`src/rtl/serial2b_to_parallel.sv`:
```
// Receive side of the 2-bit serial link: rebuilds 8-bit words from MSB-first pairs on the 4f clock.
// Hunts for the comma symbol, locks after BC_LOCK aligned commas, then frames one byte every four edges.
module serial2b_to_parallel #(
   parameter logic [7:0]  COMMA   = 8'hBC,
   parameter int unsigned BC_LOCK = 4
) (
   input  logic       clk4f,
   input  logic       reset_L,
   input  logic [1:0] data_in,
   output logic [7:0] data_out,
   output logic       valid_out,
   output logic       active
);

   typedef enum logic [1:0] {
      SEARCH = 2'd0,
      ALIGN  = 2'd1,
      LOCKED = 2'd2
   } state_t;

   localparam logic [3:0] BC_LOCK_C = 4'(BC_LOCK);

   state_t     state_q,  state_d;
   logic [1:0] phase_q,  phase_d;
   logic [5:0] shift_q,  shift_d;
   logic [3:0] bc_cnt_q, bc_cnt_d;
   logic [7:0] data_q,   data_d;
   logic       valid_q,  valid_d;
   logic       active_q, active_d;

   logic [7:0] word;
   logic       is_comma;
   logic       boundary;

   // The candidate byte includes the pair being sampled on this edge.
   assign word     = {shift_q, data_in};
   assign is_comma = (word == COMMA);
   assign boundary = (phase_q == 2'd3);
   assign shift_d  = {shift_q[3:0], data_in};

   // State register
   // NOTE: sequential state uses non-blocking (<=) so every register samples pre-edge values;
   //       blocking (=) here would create order-dependent races between the registers.
   always_ff @(posedge clk4f or negedge reset_L) begin
      if (!reset_L) begin
         state_q  <= SEARCH;
         phase_q  <= 2'd0;
         shift_q  <= 6'd0;
         bc_cnt_q <= 4'd0;
         data_q   <= 8'h00;
         valid_q  <= 1'b0;
         active_q <= 1'b0;
      end else begin
         state_q  <= state_d;
         phase_q  <= phase_d;
         shift_q  <= shift_d;
         bc_cnt_q <= bc_cnt_d;
         data_q   <= data_d;
         valid_q  <= valid_d;
         active_q <= active_d;
      end
   end

   // Next-state logic
   // NOTE: every signal driven here gets a default first; a path that skips an assignment
   //       would otherwise infer a latch.
   always_comb begin
      state_d  = state_q;
      phase_d  = phase_q + 2'd1;
      bc_cnt_d = bc_cnt_q;

      unique case (state_q)
         SEARCH: begin
            if (is_comma) begin
               phase_d  = 2'd0;
               bc_cnt_d = 4'd1;
               state_d  = (BC_LOCK_C == 4'd1) ? LOCKED : ALIGN;
            end
         end
         ALIGN: begin
            if (boundary) begin
               if (is_comma) begin
                  bc_cnt_d = bc_cnt_q + 4'd1;
                  if (bc_cnt_q + 4'd1 == BC_LOCK_C) begin
                     state_d = LOCKED;
                  end
               end else begin
                  bc_cnt_d = 4'd0;
                  state_d  = SEARCH;
               end
            end
         end
         LOCKED: begin
            // Held until reset; there is no loss-of-lock path.
            state_d = LOCKED;
         end
         default: begin
            state_d  = SEARCH;
            bc_cnt_d = 4'd0;
         end
      endcase
   end

   // Output logic: frame on boundary edges once locked, dropping idle commas.
   always_comb begin
      data_d   = data_q;
      valid_d  = 1'b0;
      active_d = (state_d == LOCKED);

      if (state_q == LOCKED && boundary) begin
         data_d  = word;
         valid_d = !is_comma;
      end
   end

   assign data_out  = data_q;
   assign valid_out = valid_q;
   assign active    = active_q;

endmodule

```
`config.mk`:
```
export PLATFORM = ihp-sg13g2
export DESIGN_NAME = serial2b_to_parallel
export DESIGN_NICKNAME = d
export VERILOG_FILES = /design/src/rtl/serial2b_to_parallel.sv
export SDC_FILE = /design/constraint.sdc
export NUM_CORES = 1
export LEC_CHECK = 0
export ABC_AREA = 1
export BUFFER_PORTS_ARGS = -buffer_cell sg13g2_buf_1
export CAP_MARGIN = 20
export CORE_AREA = 18 18 81 84
export CTS_CLUSTER_DIAMETER = 150
export DETAILED_ROUTE_END_ITERATION = 10
export DIE_AREA = 0 0 99 102
export PLACE_DENSITY = 0.68
export SLEW_MARGIN = 5
export SYNTH_ARGS = -nofsm -noshare
export SYNTH_HDL_FRONTEND = slang
export SYNTH_SLANG_ARGS = --single-unit
```
`constraint.sdc`:
```
create_clock -name clk4f -period 0.9 [get_ports clk4f]
set_input_delay 0 -clock clk4f [delete_from_list [all_inputs] [get_ports clk4f]]
set_output_delay 0 -clock clk4f [all_outputs]
set_load 0.01 [all_outputs]
```
`ihp-sg13g2_excerpts/config.mk`:
```
# From ihp-sg13g2/config.mk (excerpt)
# A value set with ?= is a default, which the design's own settings replace.
export DONT_USE_CELLS += \
sg13g2_lgcp_1 \
sg13g2_sighold \
sg13g2_slgcp_1 \
sg13g2_dfrbp_2
export IO_PLACER_V ?= Metal2
export IO_PLACER_H ?= Metal3
export MIN_ROUTING_LAYER    ?= Metal2
export MAX_ROUTING_LAYER    ?= Metal5
```
`ihp-sg13g2_excerpts/tech.lef`:
```
# From ihp-sg13g2/lef/sg13g2_tech.lef (excerpt)
LAYER Metal2
  TYPE ROUTING ;
  DIRECTION VERTICAL ;
  PITCH 0.48 ;
  WIDTH 0.20 ;
END Metal2
LAYER Metal3
  TYPE ROUTING ;
  DIRECTION HORIZONTAL ;
  PITCH 0.42 ;
  WIDTH 0.20 ;
END Metal3
LAYER Metal4
  TYPE ROUTING ;
  DIRECTION VERTICAL ;
  PITCH 0.48 ;
  WIDTH 0.20 ;
END Metal4
LAYER Metal5
  TYPE ROUTING ;
  DIRECTION HORIZONTAL ;
  PITCH 0.42 ;
  WIDTH 0.20 ;
END Metal5
# From ihp-sg13g2/lef/sg13g2_stdcell.lef (excerpt)
SITE CoreSite
  CLASS CORE ;
  SIZE 0.48 BY 3.78 ;
END CoreSite
```
`ihp-sg13g2_excerpts/setRC.tcl`:
```
# From ihp-sg13g2/setRC.tcl (excerpt)
# kohm/um and pF/um, for estimates until the routed wires are extracted.
set_layer_rc -layer Metal2 -resistance 2.53519E-03 -capacitance 1.69121E-04
set_layer_rc -layer Metal3 -resistance 1.54329E-03 -capacitance 1.82832E-04
set_layer_rc -layer Metal4 -resistance 6.31424E-04 -capacitance 1.66454E-04
set_layer_rc -layer Metal5 -resistance 6.84051E-04 -capacitance 8.57431E-05
set_wire_rc -signal -resistance 2.07259E-03 -capacitance 1.73072E-04
set_wire_rc -clock -resistance 2.48603E-03 -capacitance 1.44812E-04
```
`ihp-sg13g2_excerpts/cells.lib`:
```
/* An excerpt, not the whole library; the values are those that the flow read. Cells: for some kinds
   of gate, the type with the most instances after synthesis of the first run. Some cells of the
   worst setup path after layout of the first run are included. Some of that path's arcs have their
   delay table, with only the index points near the path's slews and loads. Other cells, attributes
   and tables are omitted. */
/* ihp-sg13g2/lib/sg13g2_stdcell_typ_1p20V_25C.lib */
library (sg13g2_stdcell_typ_1p20V_25C) {
  delay_model : table_lookup;
  capacitive_load_unit (1,pf);
  leakage_power_unit : "1pW";
  time_unit : "1ns";
  voltage_unit : "1V";
  input_threshold_pct_fall : 50;
  input_threshold_pct_rise : 50;
  nom_temperature : 25;
  nom_voltage : 1.2;
  output_threshold_pct_fall : 50;
  output_threshold_pct_rise : 50;
  slew_lower_threshold_pct_fall : 20;
  slew_lower_threshold_pct_rise : 20;
  slew_upper_threshold_pct_fall : 80;
  slew_upper_threshold_pct_rise : 80;
  operating_conditions (sg13g2_stdcell_typ_1p20V_25C) {
    process : 1;
    temperature : 25;
    voltage : 1.2;
  }
  lu_table_template (TIMING_DELAY_7x7ds1) {
    variable_1 : input_net_transition;
    variable_2 : total_output_net_capacitance;
  }
  cell (sg13g2_a21oi_2) {
    area : 14.5152;
    pin (Y) {
      direction : "output";
      function : "!((A1*A2)+B1)";
      timing () {
        related_pin : "A2";
        timing_sense : negative_unate;
        timing_type : combinational;
        cell_rise (TIMING_DELAY_7x7ds1) {
          index_1 ("0.0966, 0.174");
          index_2 ("0.001, 0.0468, 0.078");
          values ( \
            "0.0785486, 0.218856, 0.309313", \
            "0.0945351, 0.246691, 0.338073" \
          );
        }
      }
    }
    pin (A1) {
      direction : "input";
      capacitance : 0.00581304;
    }
    pin (A2) {
      direction : "input";
      capacitance : 0.00608028;
    }
    pin (B1) {
      direction : "input";
      capacitance : 0.00564011;
    }
  }
  cell (sg13g2_dfrbpq_1) {
    area : 48.9888;
    cell_leakage_power : 510.516;
    pin (Q) {
      direction : "output";
      function : "IQ";
      timing () {
        related_pin : "CLK";
        timing_sense : non_unate;
        timing_type : rising_edge;
        cell_fall (TIMING_DELAY_7x7ds1) {
          index_1 ("0.0186, 0.0966");
          index_2 ("0.001, 0.0234");
          values ( \
            "0.154285, 0.209118", \
            "0.191894, 0.246853" \
          );
        }
      }
    }
    pin (CLK) {
      direction : "input";
      capacitance : 0.00276968;
    }
    pin (D) {
      direction : "input";
      capacitance : 0.00141962;
    }
    pin (RESET_B) {
      direction : "input";
      capacitance : 0.00508666;
    }
    ff (IQ,IQN) {
      clear : "RESET_B'";
      clocked_on : "CLK";
      next_state : "D";
    }
  }
  cell (sg13g2_inv_2) {
    area : 7.2576;
    pin (Y) {
      direction : "output";
      function : "!(A)";
      timing () {
        related_pin : "A";
        timing_sense : negative_unate;
        timing_type : combinational;
        cell_rise (TIMING_DELAY_7x7ds1) {
          index_1 ("0.0186, 0.0966");
          index_2 ("0.001, 0.0468");
          values ( \
            "0.0178818, 0.0843021", \
            "0.0336635, 0.126716" \
          );
        }
      }
    }
    pin (A) {
      direction : "input";
      capacitance : 0.00567488;
    }
  }
  cell (sg13g2_mux2_1) {
    area : 18.144;
    cell_leakage_power : 246.339;
    pin (X) {
      direction : "output";
      function : "(!S*A0)+(S*A1)";
    }
    pin (A0) {
      direction : "input";
      capacitance : 0.00278055;
    }
    pin (A1) {
      direction : "input";
      capacitance : 0.00288461;
    }
    pin (S) {
      direction : "input";
      capacitance : 0.00505031;
    }
  }
  cell (sg13g2_nand2_1) {
    area : 7.2576;
    cell_leakage_power : 81.2456;
    pin (Y) {
      direction : "output";
      function : "!(A*B)";
    }
    pin (A) {
      direction : "input";
      capacitance : 0.00288593;
    }
    pin (B) {
      direction : "input";
      capacitance : 0.00297812;
    }
  }
  cell (sg13g2_nand2_2) {
    area : 10.8864;
    pin (Y) {
      direction : "output";
      function : "!(A*B)";
      timing () {
        related_pin : "A";
        timing_sense : negative_unate;
        timing_type : combinational;
        cell_fall (TIMING_DELAY_7x7ds1) {
          index_1 ("0.0186, 0.0966");
          index_2 ("0.001, 0.0468");
          values ( \
            "0.027759, 0.128487", \
            "0.0486642, 0.169885" \
          );
        }
      }
      timing () {
        related_pin : "B";
        timing_sense : negative_unate;
        timing_type : combinational;
        cell_fall (TIMING_DELAY_7x7ds1) {
          index_1 ("0.0186, 0.0966, 0.174");
          index_2 ("0.001, 0.0468");
          values ( \
            "0.0335398, 0.133185", \
            "0.0573555, 0.170153", \
            "0.0707263, 0.201703" \
          );
        }
      }
    }
    pin (A) {
      direction : "input";
      capacitance : 0.00559162;
    }
    pin (B) {
      direction : "input";
      capacitance : 0.00571313;
    }
  }
  cell (sg13g2_nand3_1) {
    area : 9.072;
    pin (Y) {
      direction : "output";
      function : "!(A*B*C)";
      timing () {
        related_pin : "B";
        timing_sense : negative_unate;
        timing_type : combinational;
        cell_fall (TIMING_DELAY_7x7ds1) {
          index_1 ("0.0186, 0.0966, 0.174");
          index_2 ("0.001, 0.0234, 0.039");
          values ( \
            "0.0533148, 0.188643, 0.281644", \
            "0.0793009, 0.223065, 0.316535", \
            "0.0964369, 0.254611, 0.349713" \
          );
        }
      }
    }
    pin (A) {
      direction : "input";
      capacitance : 0.00287977;
    }
    pin (B) {
      direction : "input";
      capacitance : 0.00300949;
    }
    pin (C) {
      direction : "input";
      capacitance : 0.00297917;
    }
  }
  cell (sg13g2_nor2_1) {
    area : 7.2576;
    cell_leakage_power : 82.9235;
    pin (Y) {
      direction : "output";
      function : "!(A+B)";
    }
    pin (A) {
      direction : "input";
      capacitance : 0.00304068;
    }
    pin (B) {
      direction : "input";
      capacitance : 0.00291906;
    }
  }
  cell (sg13g2_nor2_2) {
    area : 10.8864;
    pin (Y) {
      direction : "output";
      function : "!(A+B)";
      timing () {
        related_pin : "A";
        timing_sense : negative_unate;
        timing_type : combinational;
        cell_rise (TIMING_DELAY_7x7ds1) {
          index_1 ("0.0186, 0.0966, 0.174");
          index_2 ("0.001, 0.0234, 0.039");
          values ( \
            "0.0393946, 0.106203, 0.15156", \
            "0.0627281, 0.136898, 0.183051", \
            "0.0745904, 0.16073, 0.209575" \
          );
        }
      }
    }
    pin (A) {
      direction : "input";
      capacitance : 0.00580332;
    }
    pin (B) {
      direction : "input";
      capacitance : 0.00560432;
    }
  }
}
```
[Use of the excerpt's cells after synthesis of the first run]
Instances and area
  nand2_1: count 25, area 181.4 µm²
  dfrbpq_1: count 23, area 1126.7 µm²
  nor2_1: count 7, area 50.8 µm²
  mux2_1: count 5, area 90.7 µm²
  nand2_2: count 5, area 54.4 µm²
  nand3_1: count 3, area 27.2 µm²
  inv_2: count 3, area 21.8 µm²
  nor2_2: count 2, area 21.8 µm²
  a21oi_2: count 1, area 14.5 µm²
  types not in the excerpt (11): count 20, area 197.8 µm²
  all cells: count 94, area 1787.2 µm²

[Slew, load and delay along the final worst setup path of the first run]
With extracted wires. A load is pins plus wire; the timer also models wire resistance, so a delay can differ from the table's value at that load.
Start of the path
  path type: register to register
  clock arrival at the launching flip-flop: 0.1931 ns
Arc by arc
  dfrbpq_1: arc CLK->Q, edge in and out rise->fall, input wire delay 0.0000 ns, input transition 0.0606 ns, load 0.0080 pF, arc delay 0.1916 ns
  inv_2: arc A->Y, edge in and out fall->rise, input wire delay 0.0001 ns, input transition 0.0334 ns, load 0.0104 pF, arc delay 0.0355 ns
  nand2_2: arc A->Y, edge in and out rise->fall, input wire delay 0.0001 ns, input transition 0.0300 ns, load 0.0088 pF, arc delay 0.0484 ns
  nor2_2: arc A->Y, edge in and out fall->rise, input wire delay 0.0001 ns, input transition 0.0388 ns, load 0.0184 pF, arc delay 0.0987 ns
  nand3_1: arc B->Y, edge in and out rise->fall, input wire delay 0.0001 ns, input transition 0.0924 ns, load 0.0116 pF, arc delay 0.1459 ns
  a21oi_2: arc A2->Y, edge in and out fall->rise, input wire delay 0.0001 ns, input transition 0.1220 ns, load 0.0210 pF, arc delay 0.1468 ns
  nand2_2: arc B->Y, edge in and out rise->fall, input wire delay 0.0002 ns, input transition 0.1148 ns, load 0.0073 pF, arc delay 0.0765 ns
  nand2_2: arc A->Y, edge in and out fall->rise, input wire delay 0.0001 ns, input transition 0.0436 ns, load 0.0032 pF, arc delay 0.0299 ns
At the end point
  arrival time: 0.9671 ns
  required time: 0.9958 ns
  setup slack: 0.0287 ns

==> impl_metrics.tcl, run 1 <==
set metrics [dict create \
    grt_pass1_wl_um 4170 \
    core-area_mm2 0.00401 \
    drv_fanout 0 \
    yosysWarnings 1 \
    clk_latency_ns 0.20 \
    antenna_found_initial 0 \
    synth_area_mm2 0.00179 \
    p_int_w 0.00159 \
    netlist_instances 94 \
    start_kind "register" \
    pwr-share-comb_pct 4.8 \
    setup_viol_count_final 0 \
    fin_nets 134 \
    worst_clock_skew_ns 0.0125 \
    io_pins 14 \
    critPathCaptureType "register" \
    clock-sinks 23 \
    drive_above_1_share_pct 28.7 \
    grt_usage_pct 3.96 \
    power_density_mw_per_mm2 884 \
    ys_seq_elements 23 \
    period_share_pct 96.8 \
    clock_power_share_pct 17.0 \
    taps 0 \
    holdWs_ns 0.0102 \
    route.detailed.drc 0 \
    status "finished, final reports clean" \
    cts_tree "done" \
    dpl.hpwl_um 1910 \
    worstHoldPathType "primary input to register" \
    grt-ovfl-total 0 \
    final_max_slew_viol_count 0 \
    syn_area_per_cell_um2 19.0 \
    start_util_pct 44.6 \
    dr_total_vias 711 \
    peakVddDrop_v 0.00490 \
    dieHeight_um 102 \
    gp_congestion 0.456 \
    switchingPower_w 0.000285 \
    numPortBuffers 13 \
    swShare_pct 15.2 \
    clockBufferDepth 2 \
    drt-vias-per-instance 5.51 \
    fmax_ghz 1.15 \
    place_inst 112 \
    relSlewSlack_pct 91.2 \
    power_frac_seq_pct 78.2 \
    rsz0062_at_grt "yes" \
    syn_to_final_growth_pct 18.8 \
    antenna_cells 0 \
    routedWlPerCell_um 20.7 \
    die-area_mm2 0.0101 \
    tightest_slew_ns 0.221 \
    finalCriticalPeriod_ns 0.871 \
    stdcell_count 129 \
    syn-num-nets 98 \
    cp_max_fo 5 \
    required_ns 1.00 \
    hold_viol_final 0 \
    grt_max_degree 9 \
    final_util_pct 52.9 \
    power_w 0.00188 \
    critPathKind "register to register" \
    cap_viol_max_count 0 \
    htree_levels 2 \
    firstDrtPassIters 4 \
    ctsRootBufferMaster "buf_2" \
    power.leakage_nw 124 \
    cp.arrival_ns 0.97 \
    ant_nets 0 \
    wl_um 2670 \
    rows 17 \
    drtIter0Drc 25 \
    synth-seq-area-share_pct 63.0 \
    synth_cell_types 20 \
    die_x_um 99 \
    cts_buffers 5 \
    clk_pin_slew_ns 0.07 \
    grt_pass1_vias 692 \
]
final timing paths:
check	from	end	slack, ns	cells past startpoint
setup / recovery	shift_q[4]	bc_cnt_q[1]	0.03	7
hold / removal	data_in[1]	data_out[1]	0.01	3
setup reg to reg	shift_q[4]	bc_cnt_q[1]	0.03	7
hold reg to reg	shift_q[3]	shift_q[5]	0.22	0
max in group asynchronous	reset_L	data_out[4]	0.55	2
min in group asynchronous	reset_L	bc_cnt_q[1]	0.10	1
worst max-delay path: stages, from the launching register on:
cell	delay (ns)
dfrbpq_1	0.19
inv_2	0.04
nand2_2	0.05
nor2_2	0.10
nand3_1	0.15
a21oi_2	0.15
nand2_2	0.08
nand2_2	0.03
registers in the layout (all words and copies together), names as in the netlist:
register and cells:
data_out 8, shift_q 6, bc_cnt_q 4, phase_q 2, active 1, state_q 1
valid_out 1
layer usage:
metal | global-route usage (%) | vias up | wire length (µm) | part of all wire [%]
Metal1 | - | 389 | - | -
Metal2 | 10.3 | 313 | 1520 | 57
Metal3 | 5.98 | 9 | 1110 | 41
Metal4 | 0 | 0 | 42 | 1.6
Metal5 | 0 | - | 0 | 0
power groups by stage:
stage	sequential, W	combinational, W	clock [W]
5_1_grt	0.00147	0.000104	0.000361
2_1_floorplan	0.00147	0.0000503	0
4_1_cts	0.00145	0.0000855	0.000329
3_5_place_dp	0.00148	0.0000800	0
6_report	0.00147	0.0000901	0.000319
3_3_place_gp	0.00148	0.0000787	0
kinds of logic after synthesis:
group / after synthesis / synth area share [%]
XOR/XNOR: 2 / 1.62
AO/OA/AOI/OAI: 6 / 3.35
AND/OR/NAND/NOR: 48 / 22.4
flip-flops: 23 / 63.0
multiplexers: 5 / 5.08
buffers and inverters: 10 / 4.47
cell usage in the layout, fill, tap and decap left out, drive strengths merged, types with 2 or more instances in the layout:
master and n:
inv 10, dfrbpq 23, nand3 3, nand2b 2, a21oi 2, nor3 2, buf 32, mux2 5
nand2 30, nor2 9, xor2 2, o21ai 4, dlygate4sd3 3
cell usage after synthesis (all sizes together):
cell type / n / area share, %
nor4: 1 / 0.61
nand2b: 2 / 1.0
xor2: 2 / 1.6
inv: 9 / 3.7
nand3: 3 / 1.5
nor3: 2 / 1.4
a21oi: 2 / 1.3
buf: 1 / 0.81
dfrbpq: 23 / 63
nor2: 9 / 4.1
nand4: 1 / 0.61
nand2: 30 / 13
mux2: 5 / 5.1
o21ai: 4 / 2.0
through the flow:
stage          area (µm²)  setup slack [ns]  setup TNS [ns]
2_1_floorplan        1790             0.118               0
3_3_place_gp         1920            0.0591               0
3_5_place_dp         1920            0.0285               0
4_1_cts              2000            0.0160               0
5_1_grt              2120           -0.0575          -0.199
6_report             2120            0.0287               0
timing repair:
action / in CTS / in global routing
setup endpoints to repair: 0 / 9
setup buffers: 0 / 8
resized for setup: 0 / 14
hold buffers: 2 / 1
hold endpoints to repair: 2 / 1
cell type report:
type	instances	area, µm²
Clock buffer	5	45.4
Clock inverter	1	5.44
Fill cell	246	1890
Inverter	9	65.3
Multi-Input combinational cell	61	602
Sequential cell	23	1140
Timing Repair Buffer	30	263
(Power assumes the default switching activity.)
==> inputs of run 2 (changes only) <==
--- a/config.mk
+++ b/config.mk
@@ -12,7 +12,7 @@
 export CTS_CLUSTER_DIAMETER = 150
 export DETAILED_ROUTE_END_ITERATION = 10
 export DIE_AREA = 0 0 99 102
-export PLACE_DENSITY = 0.68
+export PLACE_DENSITY = 0.75
 export SLEW_MARGIN = 5
 export SYNTH_ARGS = -nofsm -noshare
 export SYNTH_HDL_FRONTEND = slang
==> run 2 against run 1 <==
Register-to-register slack lost 0.05 ns. Global-route usage rose by 0.24 points. The flow now finishes with violations (setup timing). Clock skew is 0.0050 ns lower. Maximum frequency decreased by 5.4%. Flip-flop and latch count is the same. Sequential power about the same. Count of clock-buffer cells in the layout unchanged. Utilization decreased by 0.91 points. Total power decreased by 0.24%. Combinational power rose by 8.2%. Critical path type unchanged. Critical path depth stayed put. Die area stayed put.
==> impl_metrics.tcl, run 2 (synthesis results as in run 1) <==
set metrics [dict create \
    dp_slack_ns 0.00635 \
    hold_viol_final 0 \
    start_util_pct 44.6 \
    design_area_mm2 0.00209 \
    rsz0062_at_grt "yes" \
    largest_reg_flops 8 \
    clock-sinks 23 \
    final_common_cell "nand2_1" \
    core-area_mm2 0.00401 \
    setup_viol_count_final 4 \
    htree_levels 2 \
    final_util_pct 52.0 \
    use_metal3_pct 5.98 \
    cp_max_fo 5 \
    routedWlPerCell_um 21.6 \
    drive_above_1_share_pct 21.6 \
    grt_pass1_wl_um 4560 \
    worstHoldPathType "primary input to async pin" \
    layout_common_cells "nand2_1, dfrbpq_1, buf_1" \
    rows 17 \
    cts_tree "done" \
    gp_congestion 0.454 \
    drt-vias-per-instance 5.52 \
    ant_nets 0 \
    die-area_mm2 0.0101 \
    cts_buffers 5 \
    use_metal4_pct 0 \
    peakVddDrop_v 0.00602 \
    cap_viol_max_count 0 \
    fin_tns_setup_ns -0.0584 \
    start_kind "register" \
    violations "setup timing" \
    finalCriticalPeriod_ns 0.921 \
    numPortBuffers 13 \
    critPathCaptureType "register" \
    firstDrtPassIters 4 \
    setup_ws_ns -0.0212 \
    grt-ovfl-total 0 \
    critPathKind "register to register" \
    io_pins 14 \
    antenna_found_initial 0 \
    cp.arrival_ns 1.00 \
    required_ns 0.98 \
    period_share_pct 102 \
    post_dp_cell_area_mm2 0.00192 \
    grt_use_metal2_pct 11.4 \
    syn_to_final_growth_pct 16.8 \
    status "finished, violations left" \
    power.leakage_nw 131 \
    grt_pass1_vias 736 \
    dieHeight_um 102 \
    dr_total_vias 690 \
    worst_clock_skew_ns 0.00747 \
    taps 0 \
    power_density_mw_per_mm2 897 \
    die_x_um 99 \
    tightest_slew_ns 0.225 \
    grt_max_degree 9 \
    drv_fanout 0 \
    drtIter0Drc 62 \
    clk_latency_ns 0.19 \
    route.detailed.drc 0 \
    top_usage_layer "Metal2" \
    antenna_cells 0 \
    grt_usage_pct 4.20 \
    fin_nets 130 \
    relSlewSlack_pct 91.0 \
    ctsRootBufferMaster "buf_2" \
    clockBufferDepth 2 \
    final_max_slew_viol_count 0 \
    wl_um 2700 \
    dpl.hpwl_um 2000 \
    fmax_ghz 1.09 \
    clk_pin_slew_ns 0.07 \
]
## run 2: worst max-delay path, stage by stage (launching register included)
cell and delay (ns):
dfrbpq_1 0.22, nand2_2 0.07, nor2_2 0.11, nand3_1 0.15, nand2_1 0.07, nand2_2 0.08
nand2_1 0.04, nand2_1 0.06
## run 2: through the flow
step                power, W  instances  hold WS [ns]
global placement     0.00156        112         0.122
detailed placement   0.00156        112         0.123
CTS                  0.00188        122        0.0913
floorplan            0.00152         94        0.0322
finish               0.00187        125        0.0853
global route         0.00194        125        0.0893
## run 2: repair_timing
| item | 4_1_cts | 5_1_grt |
|---|---|---|
| setup buffers | 0 | 3 |
| hold endpoints to repair | 4 | 0 |
| pin swaps | 1 | 1 |
| hold buffers | 4 | 0 |
| setup endpoints to repair | 3 | 11 |
| resized for setup | 1 | 4 |
## run 2: layout make-up
type	count	area (µm²)
fill	227	1920
sequential	23	1130
multi-input combinational	61	599
timing repair buffer	26	241
inverter	9	65.3
clock buffer	5	45.4
clock inverter	1	5.44
## run 2: worst paths after layout
check | cells after the start | slack [ns] | start | to
min | 1 | 0.09 | reset_L | data_out[5]
max | 7 | -0.02 | shift_q[1] | bc_cnt_q[1]
min in group clk4f | 5 | 0.14 | data_in[1] | valid_out
max reg2reg | 7 | -0.02 | shift_q[1] | bc_cnt_q[1]
min reg2reg | 0 | 0.23 | shift_q[0] | shift_q[2]
max in group asynchronous | 2 | 0.52 | reset_L | shift_q[4]
## run 2: power by group
group	internal (W)	total (W)	switching [W]
combinational	0.0000405	0.0000975	0.0000570
sequential	0.00143	0.00146	0.0000283
clock	0.000115	0.000317	0.000202
## run 2: metal layers
layer | wire length, µm | share of wire [%]
Metal5 | 0 | 0
Metal4 | 38 | 1.4
Metal3 | 1070 | 40
Metal2 | 1590 | 59
==> inputs of run 3 (changes only) <==
--- a/config.mk
+++ b/config.mk
@@ -5,14 +5,13 @@
 export SDC_FILE = /design/constraint.sdc
 export NUM_CORES = 1
 export LEC_CHECK = 0
-export ABC_AREA = 1
 export BUFFER_PORTS_ARGS = -buffer_cell sg13g2_buf_1
 export CAP_MARGIN = 20
 export CORE_AREA = 18 18 81 84
 export CTS_CLUSTER_DIAMETER = 150
 export DETAILED_ROUTE_END_ITERATION = 10
 export DIE_AREA = 0 0 99 102
-export PLACE_DENSITY = 0.75
+export PLACE_DENSITY = 0.74
 export SLEW_MARGIN = 5
 export SYNTH_ARGS = -nofsm -noshare
 export SYNTH_HDL_FRONTEND = slang
==> run 3 against run 2 <==
The flow still finishes with violations (setup timing). Cell count increased by 3.2%. Combinational power decreased by 34%. Die area unchanged. Cell area increased by 4.7%. Clock skew increased by 0.0038 ns. Synthesized cell count decreased by 12%. Flip-flop and latch count unchanged. Critical endpoint is now bc_cnt_q[2]. Highest routed layer unchanged.
==> impl_metrics.tcl, run 3 <==
set metrics [dict create \
    place_inst 111 \
    fin_nets 134 \
    hold_viol_final 0 \
    ctsRootBufferMaster "buf_2" \
    final_max_slew_viol_count 0 \
    power_w 0.00175 \
    clockBufferDepth 2 \
    rsz0062_at_grt "yes" \
    stdcell_count 129 \
    wl_um 2950 \
    yosys-top-cells-area "dfrbpq_1, mux2_1, nor2_1, mux2_2, nand2b_1" \
    start_kind "register" \
    syn_area_per_cell_um2 21.3 \
    antenna_cells 0 \
    largest_reg_flops 8 \
    power.leakage_nw 124 \
    synth_top_area_share_pct 63.7 \
    dieHeight_um 102 \
    cts_buffers 5 \
    grt_max_degree 9 \
    status "finished, violations left" \
    relSlewSlack_pct 92.4 \
    clock-sinks 23 \
    dr_total_vias 746 \
    clk_latency_ns 0.20 \
    rows 17 \
    ant_nets 0 \
    dp_slack_ns -0.112 \
    die-area_mm2 0.0101 \
    cts_tree "done" \
    path_cells "nand4_1 > nor3_2 > buf_1 > mux2_2 > a22oi_1" \
    peakVddDrop_v 0.00382 \
    start_util_pct 44.1 \
    cap_viol_max_count 0 \
    drtIter0Drc 57 \
    drt-vias-per-instance 5.78 \
    fmax_ghz 1.02 \
    max_stage_delay_ns 0.20 \
    htree_levels 2 \
    finalCriticalPeriod_ns 0.983 \
    final_common_cell "buf_1" \
    syn-num-nets 87 \
    cp.arrival_ns 1.05 \
    power_density_mw_per_mm2 800 \
    numPortBuffers 13 \
    synth_area_mm2 0.00177 \
    required_ns 0.97 \
    grt_usage_pct 4.31 \
    firstDrtPassIters 4 \
    synth-seq-area-share_pct 63.7 \
    routedWlPerCell_um 22.8 \
    drv_fanout 0 \
    dpl.hpwl_um 2270 \
    grt_pass1_wl_um 4720 \
    violations "setup timing" \
    netlist_top_cells_count "dfrbpq_1, mux2_1, nor2_1" \
    period_share_pct 109 \
    netlist_instances 83 \
    tightest_slew_ns 0.191 \
    yosysWarnings 1 \
    taps 0 \
    setup_ws_ns -0.0826 \
    critPathSlowestCell "dfrbpq_2" \
    grt_pass1_vias 765 \
    gp_congestion 0.454 \
    layout_common_cells "buf_1, dfrbpq_1, mux2_1, buf_2, nor2_1" \
    clk_pin_slew_ns 0.07 \
    cp_max_fo 4 \
    die_x_um 99 \
    worst_clock_skew_ns 0.0113 \
    core-area_mm2 0.00401 \
    antenna_found_initial 0 \
    path_buf_inv 1 \
    synth_cell_types 24 \
    synth_most_common_cell "dfrbpq_1" \
    route.detailed.drc 0 \
    yosysTopAreaCell "dfrbpq_1" \
    crit_family "simple AND/OR/NAND/NOR gates" \
    setup_viol_count_final 6 \
    critPathCaptureType "register" \
    syn_to_final_growth_pct 23.5 \
    critPathKind "register to register" \
    grt-ovfl-total 0 \
    ys_seq_elements 23 \
    synth_ff_type "dfrbpq_1" \
    worstHoldPathType "primary input to async pin" \
    io_pins 14 \
    drive_above_1_share_pct 14.0 \
]
## run 3: changes by cell type after synthesis, sizes merged, moves of 3 or more
cell,previous run,this run
and2,0,3
mux2,5,9
a22oi,0,3
nor2b,0,3
nand2,30,5
inv,9,4
## run 3: path summary, 6_finish.rpt
path                       startpoint          end  slack, ns  cells after the start
hold reg to reg            shift_q[0]   shift_q[2]       0.23                      0
hold / removal                reset_L  bc_cnt_q[3]       0.08                      1
min in group clk4f         data_in[0]  bc_cnt_q[3]       0.23                      6
max in group asynchronous     reset_L   shift_q[3]       0.55                      2
setup reg to reg           shift_q[5]  bc_cnt_q[2]      -0.08                      5
setup / recovery           shift_q[5]  bc_cnt_q[2]      -0.08                      5
## run 3: per-stage QoR
stage          utilization [%]  hold slack [ns]  TNS [ns]  area (µm²)
2_1_floorplan                -           0.0322   -0.0429        1770
3_3_place_gp              49.6            0.114   -0.0260        1990
3_5_place_dp              49.6            0.111    -0.439        1990
4_1_cts                   53.4          0.00269    -0.559        2140
5_1_grt                   54.5           0.0842     -1.02        2180
6_report                  54.5           0.0841    -0.271        2180
## run 3: area by class of cell
class,instances,area (µm²)
Fill cell,222,1830
Sequential cell,23,1130
Multi-Input combinational cell,56,631
Timing Repair Buffer,40,347
Clock buffer,5,45.4
Inverter,4,21.8
Clock inverter,1,5.44
## run 3: cell families (layout without fill, tap and decap cells)
group	after synthesis	after routing	share of synthesized area, %
xor gates and xnor gates	1	1	0.821
muxes	9	9	9.44
AOI/OAI and AO/OA	9	9	5.22
buffers and inverters	4	50	1.23
and+or+nand+nor	37	37	19.6
DFF	23	23	63.7
## run 3: what timing repair did
action                                 4_1_cts  5_1_grt
cloned                                       0        0
resized for setup                            3        3
setup endpoints to repair                    8       16
pin swaps                                    6        6
setup buffers                                5        5
endpoints found under the hold margin        2        1
hold buffers                                 3        1
## run 3: power by group
group           total, W  switching, W  internal, W
Sequential       0.00136    0.00000949      0.00135
Clock           0.000319      0.000204     0.000115
Combinational  0.0000643     0.0000313    0.0000330
Total            0.00175      0.000245      0.00150
## run 3: per-layer routing
layer	vias to the layer above	routed length, µm	track usage [%]
Metal5	-	0	0
Metal2	329	1660	11.5
Metal1	402	-	-
Metal3	15	1220	6.28
Metal4	0	69	0
